### config.mk
export PLATFORM = ihp-sg13g2
export DESIGN_NAME = uart_rx
export DESIGN_NICKNAME = d
export VERILOG_FILES = /design/src/rtl/uart_pkg.sv /design/src/rtl/uart_rx_fifo.sv /design/src/rtl/uart_rx.sv
export SDC_FILE = /design/constraint.sdc
export NUM_CORES = 1
export LEC_CHECK = 0
export ABC_AREA = 1
export CAP_MARGIN = 0
export CORE_MARGIN = 17
export CORE_UTILIZATION = 55
export DETAILED_ROUTE_END_ITERATION = 10
export DONT_BUFFER_PORTS = 1
export PLACE_DENSITY_LB_ADDON = 0.2
export SKIP_CTS_REPAIR_TIMING = 1
export SLEW_MARGIN = 20
export SYNTH_ARGS = -nofsm -noshare
export SYNTH_HDL_FRONTEND = slang
export SYNTH_SLANG_ARGS = --single-unit
export TNS_END_PERCENT = 1
### constraint.sdc
create_clock -name CLK -period 1.65 [get_ports CLK]
set_input_delay 0.0825 -clock CLK [delete_from_list [all_inputs] [get_ports CLK]]
set_output_delay 0.0825 -clock CLK [all_outputs]
set_load 0.01 [all_outputs]
### src/rtl/uart_pkg.sv
// rtl/uart_pkg.sv - shared UART state type and framing constants
package uart_pkg;

    typedef enum logic [1:0] {
        IDLE  = 2'd0,
        START = 2'd1,
        DATA  = 2'd2,
        STOP  = 2'd3
    } uart_state_t;

    localparam int DATA_BITS            = 8;
    localparam int DEFAULT_CLKS_PER_BIT = 434;

endpackage

### src/rtl/uart_rx_fifo.sv
// rtl/uart_rx_fifo.sv - show-ahead receive FIFO with simultaneous push/pop at any occupancy
module uart_rx_fifo #(
    parameter int DEPTH = 4,
    parameter int WIDTH = 8
) (
    input  logic                     clk,
    input  logic                     rst_n,
    input  logic                     push,
    input  logic                     pop,
    input  logic [WIDTH-1:0]         din,
    output logic [WIDTH-1:0]         dout,
    output logic [$clog2(DEPTH):0]   count,
    output logic                     full,
    output logic                     empty
);

    localparam int PW = $clog2(DEPTH);

    logic [WIDTH-1:0] mem [DEPTH];
    logic [PW-1:0]    wr_ptr;
    logic [PW-1:0]    rd_ptr;
    logic             do_push;
    logic             do_pop;

    // A pop frees the slot the same-cycle push needs, so full + pop still accepts.
    assign do_pop  = pop & ~empty;
    assign do_push = push & (~full | do_pop);

    always_ff @(posedge clk or negedge rst_n) begin
        if (!rst_n) begin
            wr_ptr <= '0;
            rd_ptr <= '0;
            count  <= '0;
            for (int i = 0; i < DEPTH; i++) begin
                mem[i] <= '0;
            end
        end else begin
            if (do_push) begin
                mem[wr_ptr] <= din;
                wr_ptr      <= wr_ptr + PW'(1);
            end
            if (do_pop) begin
                rd_ptr <= rd_ptr + PW'(1);
            end
            case ({do_push, do_pop})
                2'b10:   count <= count + (PW+1)'(1);
                2'b01:   count <= count - (PW+1)'(1);
                default: count <= count;
            endcase
        end
    end

    assign dout  = mem[rd_ptr];
    assign full  = (count == (PW+1)'(DEPTH));
    assign empty = (count == '0);

endmodule

### src/rtl/uart_rx.sv
// rtl/uart_rx.sv - 8N1 UART receiver with synchronizer, sampling FSM, FIFO and sticky errors
module uart_rx
    import uart_pkg::*;
#(
    parameter int CLKS_PER_BIT = DEFAULT_CLKS_PER_BIT,
    parameter int FIFO_DEPTH   = 4
) (
    input  logic                          CLK,
    input  logic                          RST,
    input  logic                          uartRxPin,
    input  logic                          rdEn,
    input  logic                          clrErr,
    output logic [7:0]                    rxData,
    output logic                          rxEmpty,
    output logic                          rxFull,
    output logic [$clog2(FIFO_DEPTH):0]   rxCount,
    output logic                          overrunErr,
    output logic                          frameErr,
    output logic                          rxBusy
);

    localparam int CW = $clog2(CLKS_PER_BIT);
    localparam int BW = $clog2(DATA_BITS);
    localparam logic [CW-1:0] HALF_TC = CW'(CLKS_PER_BIT / 2 - 1);
    localparam logic [CW-1:0] FULL_TC = CW'(CLKS_PER_BIT - 1);
    localparam logic [BW-1:0] LAST_BIT = BW'(DATA_BITS - 1);

    logic [1:0]           rst_q;
    logic                 rst_n;
    logic                 rx_meta;
    logic                 rx_s;
    logic [1:0]           warm_q;
    logic                 line_high;
    uart_state_t          state;
    logic [CW-1:0]        cnt;
    logic [BW-1:0]        bit_idx;
    logic [DATA_BITS-1:0] shreg;
    logic                 stop_tick;
    logic                 push;
    logic                 frame_evt;
    logic                 overrun_evt;

    // Reset asserts immediately but releases on a clock edge.
    always_ff @(posedge CLK or negedge RST) begin
        if (!RST) rst_q <= 2'b00;
        else      rst_q <= {rst_q[0], 1'b1};
    end
    assign rst_n = rst_q[1];

    // warm_q marks when rx_s holds a real pin sample rather than its reset value.
    always_ff @(posedge CLK or negedge rst_n) begin
        if (!rst_n) begin
            rx_meta <= 1'b1;
            rx_s    <= 1'b1;
            warm_q  <= 2'b00;
        end else begin
            rx_meta <= uartRxPin;
            rx_s    <= rx_meta;
            warm_q  <= {warm_q[0], 1'b1};
        end
    end

    // line_high arms start detection; cleared by a start or a low stop bit.
    always_ff @(posedge CLK or negedge rst_n) begin
        if (!rst_n) begin
            state     <= IDLE;
            cnt       <= '0;
            bit_idx   <= '0;
            shreg     <= '0;
            line_high <= 1'b0;
        end else begin
            case (state)
                IDLE: begin
                    if (line_high && !rx_s) begin
                        state     <= START;
                        cnt       <= '0;
                        bit_idx   <= '0;
                        line_high <= 1'b0;
                    end else if (warm_q[1] && rx_s) begin
                        line_high <= 1'b1;
                    end
                end
                START: begin
                    if (cnt == HALF_TC) begin
                        cnt       <= '0;
                        state     <= rx_s ? IDLE : DATA;
                        line_high <= rx_s;
                    end else begin
                        cnt <= cnt + CW'(1);
                    end
                end
                DATA: begin
                    if (cnt == FULL_TC) begin
                        cnt     <= '0;
                        shreg   <= {rx_s, shreg[DATA_BITS-1:1]};
                        bit_idx <= bit_idx + BW'(1);
                        if (bit_idx == LAST_BIT) state <= STOP;
                    end else begin
                        cnt <= cnt + CW'(1);
                    end
                end
                STOP: begin
                    if (cnt == FULL_TC) begin
                        cnt       <= '0;
                        state     <= IDLE;
                        line_high <= rx_s;
                    end else begin
                        cnt <= cnt + CW'(1);
                    end
                end
                default: state <= IDLE;
            endcase
        end
    end

    assign stop_tick   = (state == STOP) && (cnt == FULL_TC);
    assign push        = stop_tick & rx_s;
    assign frame_evt   = stop_tick & ~rx_s;
    assign overrun_evt = push & rxFull & ~rdEn;

    always_ff @(posedge CLK or negedge rst_n) begin
        if (!rst_n) begin
            overrunErr <= 1'b0;
            frameErr   <= 1'b0;
        end else begin
            overrunErr <= overrun_evt | (overrunErr & ~clrErr);
            frameErr   <= frame_evt   | (frameErr   & ~clrErr);
        end
    end

    assign rxBusy = (state != IDLE);

    uart_rx_fifo #(
        .DEPTH (FIFO_DEPTH),
        .WIDTH (DATA_BITS)
    ) u_fifo (
        .clk   (CLK),
        .rst_n (rst_n),
        .push  (push),
        .pop   (rdEn),
        .din   (shreg),
        .dout  (rxData),
        .count (rxCount),
        .full  (rxFull),
        .empty (rxEmpty)
    );

endmodule

# ---- Yosys cells after proc, flatten, opt, wreduce, memory -nomap -nowiden
# Cells that the tools add are included.
dict set report op_classes {
  n_eq_ne 15
  reduce_logical 16
  magnitude_cmp 3
  div 0
  n_bitwise 18
  add_sub_neg 6
  n_shift 0
  muxes 26
  n_mul 0
}
# operator n
set op_table {}
lappend op_table {{$bwmux W32} 1}
lappend op_table {{$mux W9} 3}
lappend op_table {{$pmux W9 S3} 1}
lappend op_table {{$mux W8} 3}
lappend op_table {{$bmux W8 S2} 1}
lappend op_table {{$demux W8 S2} 1}
lappend op_table {{$mux W2} 6}
lappend op_table {{$pmux W3 S2} 2}
lappend op_table {{$ne A2 B2 Y1 const B} 5}
lappend op_table {{$add A9 B1 Y9 const B} 1}
lappend op_table {{$eq A9 B8 Y1 const B} 1}
lappend op_table {{$eq A9 B9 Y1 const B} 1}
lappend op_table {{$and A1 B1 Y1} 8}
lappend op_table {{$pmux W2 S4} 1}
lappend op_table {{$add A3 B1 Y3 const B} 2}
lappend op_table {{$eq A2 B2 Y1 const B} 3}
lappend op_table {{$eq A3 B3 Y1 const B} 2}
lappend op_table {{$ge A3 B3 Y1 const B} 2}
lappend op_table {{$mux W3} 2}
lappend op_table {{$not A2 Y3} 2}
lappend op_table {{$reduce_bool A2 Y1} 3}
lappend op_table {{$not A1 Y1} 5}
lappend op_table {{$reduce_and A5 Y1} 1}
lappend op_table {{$add A2 B1 Y2 const B} 2}
lappend op_table {{other kinds (16)} 25}
dict set report totals {
  ram_bits 0
  romBits 0
  register_bits 70
  memories 0
  input_bits 5
  elab_cells 102
  latch_bits 0
  output_inout_bits 16
}

# ---- Longest topological paths before layout
# Gate-level depths: netlist of the first run.
dict set report depth {
  depth_word 7
  depth_mapped 10
  ltp_nobuf 10
}

# ---- Modules after synthesis
# From an unflattened synthesis of the first run, not the netlist that was laid out.
dict set report hier_totals {
  cells_unflattened 364
  area_unflattened_um2 6061.6
}
# mod cells_per_inst seq_area_each_um2 area_each_um2 n_inst
set by_module_without_submodules {}
lappend by_module_without_submodules {uart_rx_fifo 205 1910.6 3369.0 1}
lappend by_module_without_submodules {uart_rx 159 1518.7 2692.5 1}

# ---- Worst setup path after synthesis of the first run
# Ideal clock, no wire load.
dict set report synth_timing {
  path_type {register -> register}
  startpoint {register cnt[8]}
  endpoint {register u_fifo.mem[6] in the netlist's numbering}
  path_buffers 1
  t_arrival_ns 1.033
  required_time_ns 1.524
  setup_time_ns 0.126
  slack_ns 0.490
  stages_incl_launch_ff 10
  period_less_slack_ns 1.160
  path_cell_list {dfrbpq_1 > nand2_2 > nor2_1 > nand2_2 > nor3_2 > nand3_1 > nor3_2 > buf_8 > nand2_2 > o21ai_1}
}
dict set report synth_between {
  elab_chain_cells 4
}
# element line_no
set synth_rtl {}
lappend synth_rtl {{from (decl)} uart_rx.sv:35} ;# logic [CW-1:0] cnt;
lappend synth_rtl {{from (signal assigned)} uart_rx.sv:89} ;# cnt <= cnt + CW'(1);
lappend synth_rtl {{from (signal assigned)} uart_rx.sv:99} ;# cnt <= cnt + CW'(1);
lappend synth_rtl {{from (signal assigned)} uart_rx.sv:108} ;# cnt <= cnt + CW'(1);
lappend synth_rtl {{$eq A9 B9 Y1} uart_rx.sv:116} ;# assign stop_tick = (state == STOP) && (cnt == FULL_TC);
lappend synth_rtl {{$logic_and A1 B1 Y1} uart_rx.sv:116}
lappend synth_rtl {{$and A1 B1 Y1} uart_rx.sv:117} ;# assign push = stop_tick & rx_s;
lappend synth_rtl {{$and A1 B1 Y1} uart_rx_fifo.sv:27} ;# assign do_push = push & (~full | do_pop);
lappend synth_rtl {{to (signal, indexed assignment)} uart_rx_fifo.sv:39} ;# mem[wr_ptr] <= din;
lappend synth_rtl {{to (decl)} uart_rx_fifo.sv:19} ;# logic [WIDTH-1:0] mem [DEPTH];
# Every way passes these cells.
# A chain may end at the register's enable or synchronous reset.

# ---- Worst setup path in the final report of the first run
dict set report layout_timing {
  startpoint {register u_fifo.count[0]}
  endpoint {register u_fifo.mem[27] in the netlist's numbering}
}
dict set report layout_between {
  word_cells_on_any_way 7
  classes_between {1 x eq/ne; 5 x bitwise; 1 x reduce/logical}
}
# element line_no
set layout_rtl {}
lappend layout_rtl {{from (decl)} uart_rx_fifo.sv:12} ;# output logic [$clog2(DEPTH):0] count,
lappend layout_rtl {{from (signal assigned)} uart_rx_fifo.sv:46} ;# 2'b10: count <= count + (PW+1)'(1);
lappend layout_rtl {{from (signal assigned)} uart_rx_fifo.sv:47} ;# 2'b01: count <= count - (PW+1)'(1);
lappend layout_rtl {{from (signal assigned)} uart_rx_fifo.sv:48} ;# default: count <= count;
lappend layout_rtl {{$eq A3 B3 Y1} uart_rx_fifo.sv:54} ;# assign full = (count == (PW+1)'(DEPTH));
lappend layout_rtl {{via rxFull} uart_rx.sv:15} ;# output logic rxFull,
lappend layout_rtl {{$not A1 Y1} uart_rx_fifo.sv:27}
lappend layout_rtl {{$or A1 B1 Y1} uart_rx_fifo.sv:27}
lappend layout_rtl {{$and A1 B1 Y1} uart_rx_fifo.sv:27}
# The timed path passes the listed nets, and every way through them passes these cells.

==> flow_results.xml, run 1 <==
<?xml version="1.0" encoding="UTF-8"?>
<metrics>
  <group name="clock_network">
    <metric name="cts_tree" unit="">done</metric>
    <metric name="clockRootBuffer" unit="">buf_4</metric>
    <metric name="cts-root-to-sink-buffers" unit="">2</metric>
    <metric name="clock_buffer_count_from_cts" unit="">17</metric>
    <metric name="clk-insertion-delay-late" unit="ps">330</metric>
    <metric name="htreeDepth" unit="">4</metric>
    <metric name="numClockSinks" unit="">70</metric>
    <metric name="clkTransAtPathRegs" unit="ps">30</metric>
  </group>
  <group name="grt">
    <metric name="grt_overflow_total" unit="">0</metric>
    <metric name="grt_first_pass_wirelength" unit="mm">15.8</metric>
    <metric name="number_of_global_route_vias_before_repair" unit="">2688</metric>
    <metric name="pin_count_of_the_biggest_net_entering_global_routing" unit="">17</metric>
    <metric name="grt_antenna_before_repair" unit="">0</metric>
    <metric name="overall_global_routing_usage" unit="%">7.25</metric>
  </group>
  <group name="power_and_ir_drop">
    <metric name="internal_power" unit="mW">3.23</metric>
    <metric name="p_leak" unit="nW">254</metric>
    <metric name="p_comb_share" unit="%">9.1</metric>
    <metric name="power-per-cell-area" unit="mW/mm^2">607</metric>
    <metric name="worst_ir_drop_vdd" unit="V">0.00812</metric>
    <metric name="netSwitchingPower" unit="mW">0.772</metric>
    <metric name="power_switching_share" unit="%">19.3</metric>
    <metric name="share_clk_of_total_power" unit="%">30.0</metric>
    <metric name="share_seq_of_total_power" unit="%">60.8</metric>
  </group>
  <group name="drt">
    <metric name="drt_drc_violations_left" unit="">0</metric>
    <metric name="first_iter_violations" unit="">166</metric>
    <metric name="wl_per_cell" unit="um">22.0</metric>
    <metric name="postRouteWirelength" unit="mm">9.33</metric>
    <metric name="drtAntennaViolNets" unit="">0</metric>
    <metric name="drt_pre_antenna_iters" unit="">4</metric>
    <metric name="avgViaCountPerCell" unit="">6.05</metric>
    <metric name="vias_after_detailed_routing" unit="">2564</metric>
  </group>
  <group name="yosys">
    <metric name="ys.flop_type" unit="">dfrbpq_1</metric>
    <metric name="yosys_warnings" unit="">1</metric>
    <metric name="netlist_top_cells_area" unit="">dfrbpq_1 58%, nand2_1 9.9%, o21ai_1 8.1%</metric>
    <metric name="synth.largest_area_cell" unit="">dfrbpq_1</metric>
    <metric name="postSynthRegisterBits" unit="">70</metric>
    <metric name="yosysMostFrequentCell" unit="">nand2_1</metric>
    <metric name="synth.lib_cells_used.distinct" unit="">28</metric>
    <metric name="post_synth_inst_count" unit="">369</metric>
    <metric name="synth.yosys.seq_area_share" unit="%">57.8</metric>
    <metric name="share_of_yosys_cell_area_claimed_by_the_top_area_cell_type" unit="%">57.8</metric>
    <metric name="yosys-top-cells-count" unit="">81 x nand2_1, 70 x dfrbpq_1, 53 x o21ai_1</metric>
    <metric name="syn_avg_cell_area" unit="um^2">16.1</metric>
    <metric name="post_synth_instance_area" unit="mm^2">0.00593</metric>
  </group>
  <group name="sta">
    <metric name="max-slew-margin-rel" unit="%">89.7</metric>
    <metric name="finalMaxSlewViolations" unit="">0</metric>
    <metric name="drv_fanout" unit="">1</metric>
    <metric name="final.setup_skew" unit="ps">8.77</metric>
    <metric name="unrepaired_setup_endpoints_after_global_routing" unit="">false</metric>
    <metric name="totalNegativeSetupSlack" unit="ps">0</metric>
    <metric name="min_period" unit="ps">1400</metric>
    <metric name="finalSetupViolCount" unit="">0</metric>
    <metric name="final_min_period_over_clock_period" unit="%">85.1</metric>
    <metric name="max_clock_freq" unit="GHz">0.712</metric>
    <metric name="slew_at_the_pin_closest_to_its_max_slew_limit" unit="ps">258</metric>
    <metric name="hold_viol" unit="">0</metric>
  </group>
  <group name="cells_and_area">
    <metric name="postLayoutCellArea" unit="mm^2">0.00660</metric>
    <metric name="diodes" unit="">0</metric>
    <metric name="final_nets" unit="">421</metric>
    <metric name="syn2layout_area_growth" unit="%">11.2</metric>
    <metric name="proportion_of_layout_cells_with_a_drive_suffix_above_1" unit="%">8.25</metric>
  </group>
  <group name="critical_path">
    <metric name="critical_path.reg2reg.endpoint" unit="">u_fifo.mem[27]</metric>
    <metric name="crit_type" unit="">reg2reg</metric>
    <metric name="critical_path.startpoint_type" unit="">flop</metric>
    <metric name="crit_path_cell_trace" unit="">nor2_1, inv_1, nor2_1, nand2b_1, nor2b_2, nand2_2, buf_1, nand2_1, o21ai_1</metric>
    <metric name="maximum_fanout_encountered_on_the_critical_timing_path" unit="">8</metric>
    <metric name="crit_top_cell" unit="">nor2_1</metric>
    <metric name="endpoint_kind" unit="">flop</metric>
    <metric name="cpMaxStageDelayCell" unit="">dfrbpq_1</metric>
    <metric name="critical-path-max-stage-delay" unit="ps">220</metric>
    <metric name="worstPathArrival" unit="ps">1610</metric>
    <metric name="required" unit="ps">1850</metric>
    <metric name="worst-r2r-cell-count" unit="">9</metric>
    <metric name="worst_r2r_startpoint" unit="">u_fifo.count[0]</metric>
    <metric name="reg2reg_slack" unit="ps">250</metric>
  </group>
  <group name="floorplan">
    <metric name="dieArea" unit="mm^2">0.0190</metric>
    <metric name="core_area" unit="mm^2">0.0101</metric>
    <metric name="die_h" unit="um">138</metric>
    <metric name="floorplan.tapcells" unit="">0</metric>
    <metric name="design.portCount" unit="">21</metric>
    <metric name="die_w" unit="um">138</metric>
    <metric name="effective_utilization_at_floorplan" unit="%">58.5</metric>
    <metric name="rows" unit="">26</metric>
  </group>
  <group name="worst_hold_path">
    <metric name="min_from" unit="">uartRxPin</metric>
    <metric name="holdPathEnd" unit="">rx_meta</metric>
    <metric name="worstHoldPathType" unit="">in2reg</metric>
    <metric name="worstHoldPathCells" unit="">2</metric>
  </group>
  <group name="run_status">
    <metric name="outcome" unit="">complete, but fails checks</metric>
    <metric name="failed_checks" unit="">max-fanout violations</metric>
  </group>
  <group name="placement">
    <metric name="io_buffers" unit="">0</metric>
    <metric name="place.gp.congestion" unit="">0.486</metric>
    <metric name="place_hpwl" unit="mm">7.07</metric>
    <metric name="post_dp_cell_area" unit="mm^2">0.00609</metric>
  </group>
  <group name="job">
    <metric name="timing.max_cap.violations" unit="">0</metric>
  </group>
</metrics>
-- worst max-delay path by stage --
| stage | from | end | cells past startpoint |
|---|---|---|---|
| 4_1_cts | u_fifo.count[0] | u_fifo.mem[27] | 9 |
| 3_3_place_gp | cnt[8] | u_fifo.mem[4] | 10 |
| 5_1_grt | u_fifo.count[0] | u_fifo.mem[21] | 9 |
| 6_report | u_fifo.count[0] | u_fifo.mem[27] | 9 |
| 3_5_place_dp | u_fifo.count[0] | u_fifo.mem[27] | 9 |
| 2_1_floorplan | rst_q[1] | bit_idx[0] | 0 |
-- cells in the final DEF, fill, tap and decap left out, drive strengths merged, types with 9 or more instances in the layout --
| master | netlist | layout |
|---|---|---|
| nand2 | 91 | 91 |
| dfrbpq | 70 | 70 |
| inv | 45 | 55 |
| o21ai | 53 | 53 |
| buf | 10 | 50 |
| a21oi | 24 | 24 |
| nor2 | 23 | 23 |
| nor3 | 11 | 11 |
| a22oi | 9 | 9 |
| nand3 | 9 | 9 |
-- per-stage QoR --
stage	util, %	setup slack (ps)	std cells	power [mW]	hold WS, ps
3_5_place_dp	60.0	231	393	2.81	140
5_1_grt	65.1	68.1	424	4.17	146
4_1_cts	64.4	200	420	4.02	-212
6_report	65.1	245	424	4.01	161
2_1_floorplan	-	115	370	2.72	133
3_3_place_gp	60.0	295	393	2.81	136
-- power groups by stage --
stage	registers [mW]	logic, mW	clock network (mW)
after CTS	2.44	0.359	1.23
final	2.44	0.367	1.20
after floorplan	2.46	0.264	0
after detailed placement	2.46	0.357	0
after global routing	2.45	0.424	1.30
after global placement	2.46	0.348	0
-- sequential cells by signal, summed over array words and instances, names as in the netlist --
register,count
overrunErr,1
rst_q,2
warm_q,2
bit_idx,3
rx_meta,1
frameErr,1
line_high,1
rx_s,1
u_fifo.mem,32
state,2
u_fifo.count,3
u_fifo.rd_ptr,2
cnt,9
shreg,8
u_fifo.wr_ptr,2
-- layer usage --
| metal | track usage [%] | wire (um) | share of wire (%) |
|---|---|---|---|
| Metal5 | 0 | 3 | 0.032 |
| Metal4 | 0.219 | 239 | 2.6 |
| Metal2 | 17.7 | 4860 | 52 |
| Metal3 | 11.8 | 4220 | 45 |
-- critical path, delay by kind of cell (launching register included) --
kind / cells / cell delay [ps]
DFF: 1 / 220
buffers and inverters: 2 / 260
and+or+nand+nor: 6 / 740
AOI/OAI and AO/OA: 1 / 40
-- kinds of logic (layout without fill, tap and decap cells) --
family | Yosys count | in the layout | share of synthesized area (%)
flip-flops | 70 | 70 | 57.8
AO/OA/AOI/OAI | 89 | 89 | 14.1
XOR/XNOR | 7 | 7 | 1.71
buffers and inverters | 55 | 109 | 5.93
other | 1 | 2 | 0.122
AND/OR/NAND/NOR | 147 | 147 | 20.4
-- layout make-up --
class	count	area [um^2]
multi-input cells	243	2150
clock buffers	17	392
tie cells	2	14.5
inverters	45	258
fillers	530	3540
clock inverters	10	54.4
repair buffers	37	305
flip-flops and latches	70	3430
Note: power is estimated with default switching activity, not from simulation.
==> run 2, diff against run 1 <==
Settings changed: CORE_UTILIZATION 55 to 40.
==> run 2 against run 1 <==
Net effect:
- the run still ends with max-fanout violations unresolved
- hold slack worse by 0.92 ps
- sequential share of layout area up 0.22 points
- count of clock-buffer cells in the layout unchanged
- cell count down 1.2%
- critical path depth unchanged
- non-clock buffer count down 5
- clock power about the same
- first-iteration DRC count down 28%
- via count down 1.9%
- register-to-register slack worse by 60 ps
- power up 0.52%
- global-route usage down 1.4 points
- largest cell class unchanged
==> flow_results.xml, run 2 (synthesis gave the netlist of run 1 again) <==
<?xml version="1.0" encoding="UTF-8"?>
<metrics>
  <group name="power_and_ir_drop">
    <metric name="netSwitchingPower" unit="mW">0.794</metric>
    <metric name="internal_power" unit="mW">3.23</metric>
    <metric name="power-per-cell-area" unit="mW/mm^2">613</metric>
    <metric name="power_switching_share" unit="%">19.7</metric>
    <metric name="share_seq_of_total_power" unit="%">60.4</metric>
    <metric name="p_comb_share" unit="%">9.3</metric>
    <metric name="worst_ir_drop_vdd" unit="V">0.0104</metric>
    <metric name="share_clk_of_total_power" unit="%">30.4</metric>
    <metric name="p_leak" unit="nW">505</metric>
  </group>
  <group name="critical_path">
    <metric name="maximum_fanout_encountered_on_the_critical_timing_path" unit="">8</metric>
    <metric name="critical_path.startpoint_type" unit="">flop</metric>
    <metric name="required" unit="ps">1850</metric>
    <metric name="endpoint_kind" unit="">flop</metric>
    <metric name="worstPathArrival" unit="ps">1660</metric>
    <metric name="crit_type" unit="">reg2reg</metric>
  </group>
  <group name="clock_network">
    <metric name="cts_tree" unit="">done</metric>
    <metric name="cts-root-to-sink-buffers" unit="">2</metric>
    <metric name="clk-insertion-delay-late" unit="ps">330</metric>
    <metric name="clockRootBuffer" unit="">buf_4</metric>
    <metric name="clock_buffer_count_from_cts" unit="">17</metric>
    <metric name="clkTransAtPathRegs" unit="ps">30</metric>
    <metric name="htreeDepth" unit="">4</metric>
    <metric name="numClockSinks" unit="">70</metric>
  </group>
  <group name="drt">
    <metric name="first_iter_violations" unit="">119</metric>
    <metric name="route.metal4.wl" unit="um">138</metric>
    <metric name="metal3_length" unit="mm">4.49</metric>
    <metric name="avgViaCountPerCell" unit="">6.00</metric>
    <metric name="wl_per_cell" unit="um">22.9</metric>
    <metric name="vias_after_detailed_routing" unit="">2516</metric>
    <metric name="drt_pre_antenna_iters" unit="">4</metric>
    <metric name="highest_layer" unit="">Metal4</metric>
    <metric name="postRouteWirelength" unit="mm">9.59</metric>
    <metric name="drt_drc_violations_left" unit="">0</metric>
    <metric name="drt-metal2-wl" unit="mm">4.96</metric>
    <metric name="drtAntennaViolNets" unit="">0</metric>
  </group>
  <group name="cells_and_area">
    <metric name="num-fill-cells" unit="">869</metric>
    <metric name="biggestRegsByFlops" unit="">u_fifo.mem (32), cnt (9), shreg (8)</metric>
    <metric name="largest_reg_flops" unit="">32</metric>
    <metric name="diodes" unit="">0</metric>
    <metric name="syn2layout_area_growth" unit="%">10.7</metric>
    <metric name="multi_input_area" unit="mm^2">0.00215</metric>
    <metric name="final_core_utilization" unit="%">46.2</metric>
    <metric name="layout.cells.most_common_list" unit="">81 x nand2_1, 70 x dfrbpq_1, 53 x o21ai_1</metric>
    <metric name="proportion_of_layout_cells_with_a_drive_suffix_above_1" unit="%">9.07</metric>
    <metric name="most_frequent_standard_cell_in_the_layout_excluding_fill_and_tap_cells" unit="">nand2_1</metric>
    <metric name="final_nets" unit="">416</metric>
    <metric name="max_flop_register" unit="">u_fifo.mem</metric>
    <metric name="sequential_cell_area" unit="mm^2">0.00343</metric>
  </group>
  <group name="placement">
    <metric name="place.gp.congestion" unit="">0.484</metric>
    <metric name="io_buffers" unit="">0</metric>
    <metric name="place_hpwl" unit="mm">7.28</metric>
  </group>
  <group name="floorplan">
    <metric name="floorplan.tapcells" unit="">0</metric>
    <metric name="die_w" unit="um">156</metric>
    <metric name="design.portCount" unit="">21</metric>
    <metric name="rows" unit="">31</metric>
    <metric name="dieArea" unit="mm^2">0.0243</metric>
    <metric name="core_area" unit="mm^2">0.0142</metric>
    <metric name="die_h" unit="um">156</metric>
    <metric name="effective_utilization_at_floorplan" unit="%">41.7</metric>
  </group>
  <group name="grt">
    <metric name="grt_antenna_before_repair" unit="">0</metric>
    <metric name="pin_count_of_the_biggest_net_entering_global_routing" unit="">17</metric>
    <metric name="grt_first_pass_wirelength" unit="mm">16.1</metric>
    <metric name="overall_global_routing_usage" unit="%">5.81</metric>
    <metric name="number_of_global_route_vias_before_repair" unit="">2660</metric>
    <metric name="grt_overflow_total" unit="">0</metric>
  </group>
  <group name="sta">
    <metric name="finalSetupViolCount" unit="">0</metric>
    <metric name="hold_viol" unit="">0</metric>
    <metric name="slew_at_the_pin_closest_to_its_max_slew_limit" unit="ps">272</metric>
    <metric name="max-slew-margin-rel" unit="%">89.2</metric>
    <metric name="finalMaxSlewViolations" unit="">0</metric>
    <metric name="totalNegativeSetupSlack" unit="ps">0</metric>
    <metric name="final.setup_skew" unit="ps">4.40</metric>
    <metric name="unrepaired_setup_endpoints_after_global_routing" unit="">false</metric>
    <metric name="drv_fanout" unit="">1</metric>
    <metric name="min_period" unit="ps">1470</metric>
    <metric name="max_clock_freq" unit="GHz">0.682</metric>
    <metric name="final_min_period_over_clock_period" unit="%">88.8</metric>
  </group>
  <group name="run_status">
    <metric name="failed_checks" unit="">max-fanout violations</metric>
    <metric name="outcome" unit="">complete, but fails checks</metric>
  </group>
  <group name="job">
    <metric name="timing.max_cap.violations" unit="">0</metric>
  </group>
  <group name="worst_hold_path">
    <metric name="worstHoldPathType" unit="">in2reg</metric>
  </group>
</metrics>
-- run 2: changes by cell type in the layout (fill, tap and decap cells not counted), sizes merged --
cell / before / now
buf: 50 / 45
-- run 2: final cells by class --
| cell class | count | share of cell area (%) |
|---|---|---|
| Clock buffer | 17 | 5.96 |
| Clock inverter | 10 | 0.828 |
| Inverter | 45 | 3.92 |
| Multi-Input combinational cell | 243 | 32.7 |
| Sequential cell | 70 | 52.2 |
| Tie cell | 2 | 0.221 |
| Timing Repair Buffer | 32 | 4.14 |
-- run 2: power groups by stage --
stage | clock network [mW] | registers [mW] | logic [mW]
3_5_place_dp | 0 | 2.45 | 0.367
4_1_cts | 1.26 | 2.43 | 0.368
3_3_place_gp | 0 | 2.45 | 0.362
6_report | 1.22 | 2.43 | 0.373
5_1_grt | 1.33 | 2.44 | 0.430
2_1_floorplan | 0 | 2.46 | 0.264
-- run 2: final timing paths --
path                                      start        endpoint  slack, ps  cells past startpoint
worst max-delay path            u_fifo.count[0]  u_fifo.mem[10]        180                      9
worst min-delay path                  uartRxPin         rx_meta        160                      2
worst max register to register  u_fifo.count[0]  u_fifo.mem[10]        180                      9
worst min register to register         rst_q[0]        rst_q[1]        200                      0
max in group asynchronous              rst_q[1]  u_fifo.mem[24]        760                      2
min in group asynchronous                   RST        rst_q[0]        240                      1
-- run 2: per-stage QoR --
stage / hold slack (ps) / power (mW) / area [um^2] / setup slack, ps / std cells
after CTS: -210 / 4.05 / 6500 / 199 / 415
after global routing: 139 / 4.20 / 6570 / 32.1 / 419
after detailed placement: 139 / 2.82 / 6050 / 215 / 388
after global placement: 137 / 2.81 / 6050 / 258 / 388
after floorplan: 133 / 2.72 / 5940 / 115 / 370
final: 160 / 4.03 / 6570 / 185 / 419
-- run 2: critical path: stages, from the launching register on --
cell,delay (ps)
dfrbpq_1,230
nor2_1,120
inv_1,90
nor2_1,210
nand2b_2,150
nor2b_2,150
nand2_2,80
buf_1,180
nand2_1,80
o21ai_1,50
-- run 2: routing by layer --
metal / global-route usage, % / vias to the layer above
Metal1: - / 1358
Metal4: 0 / 0
Metal3: 9.80 / 21
Metal5: 0 / -
Metal2: 13.8 / 1137
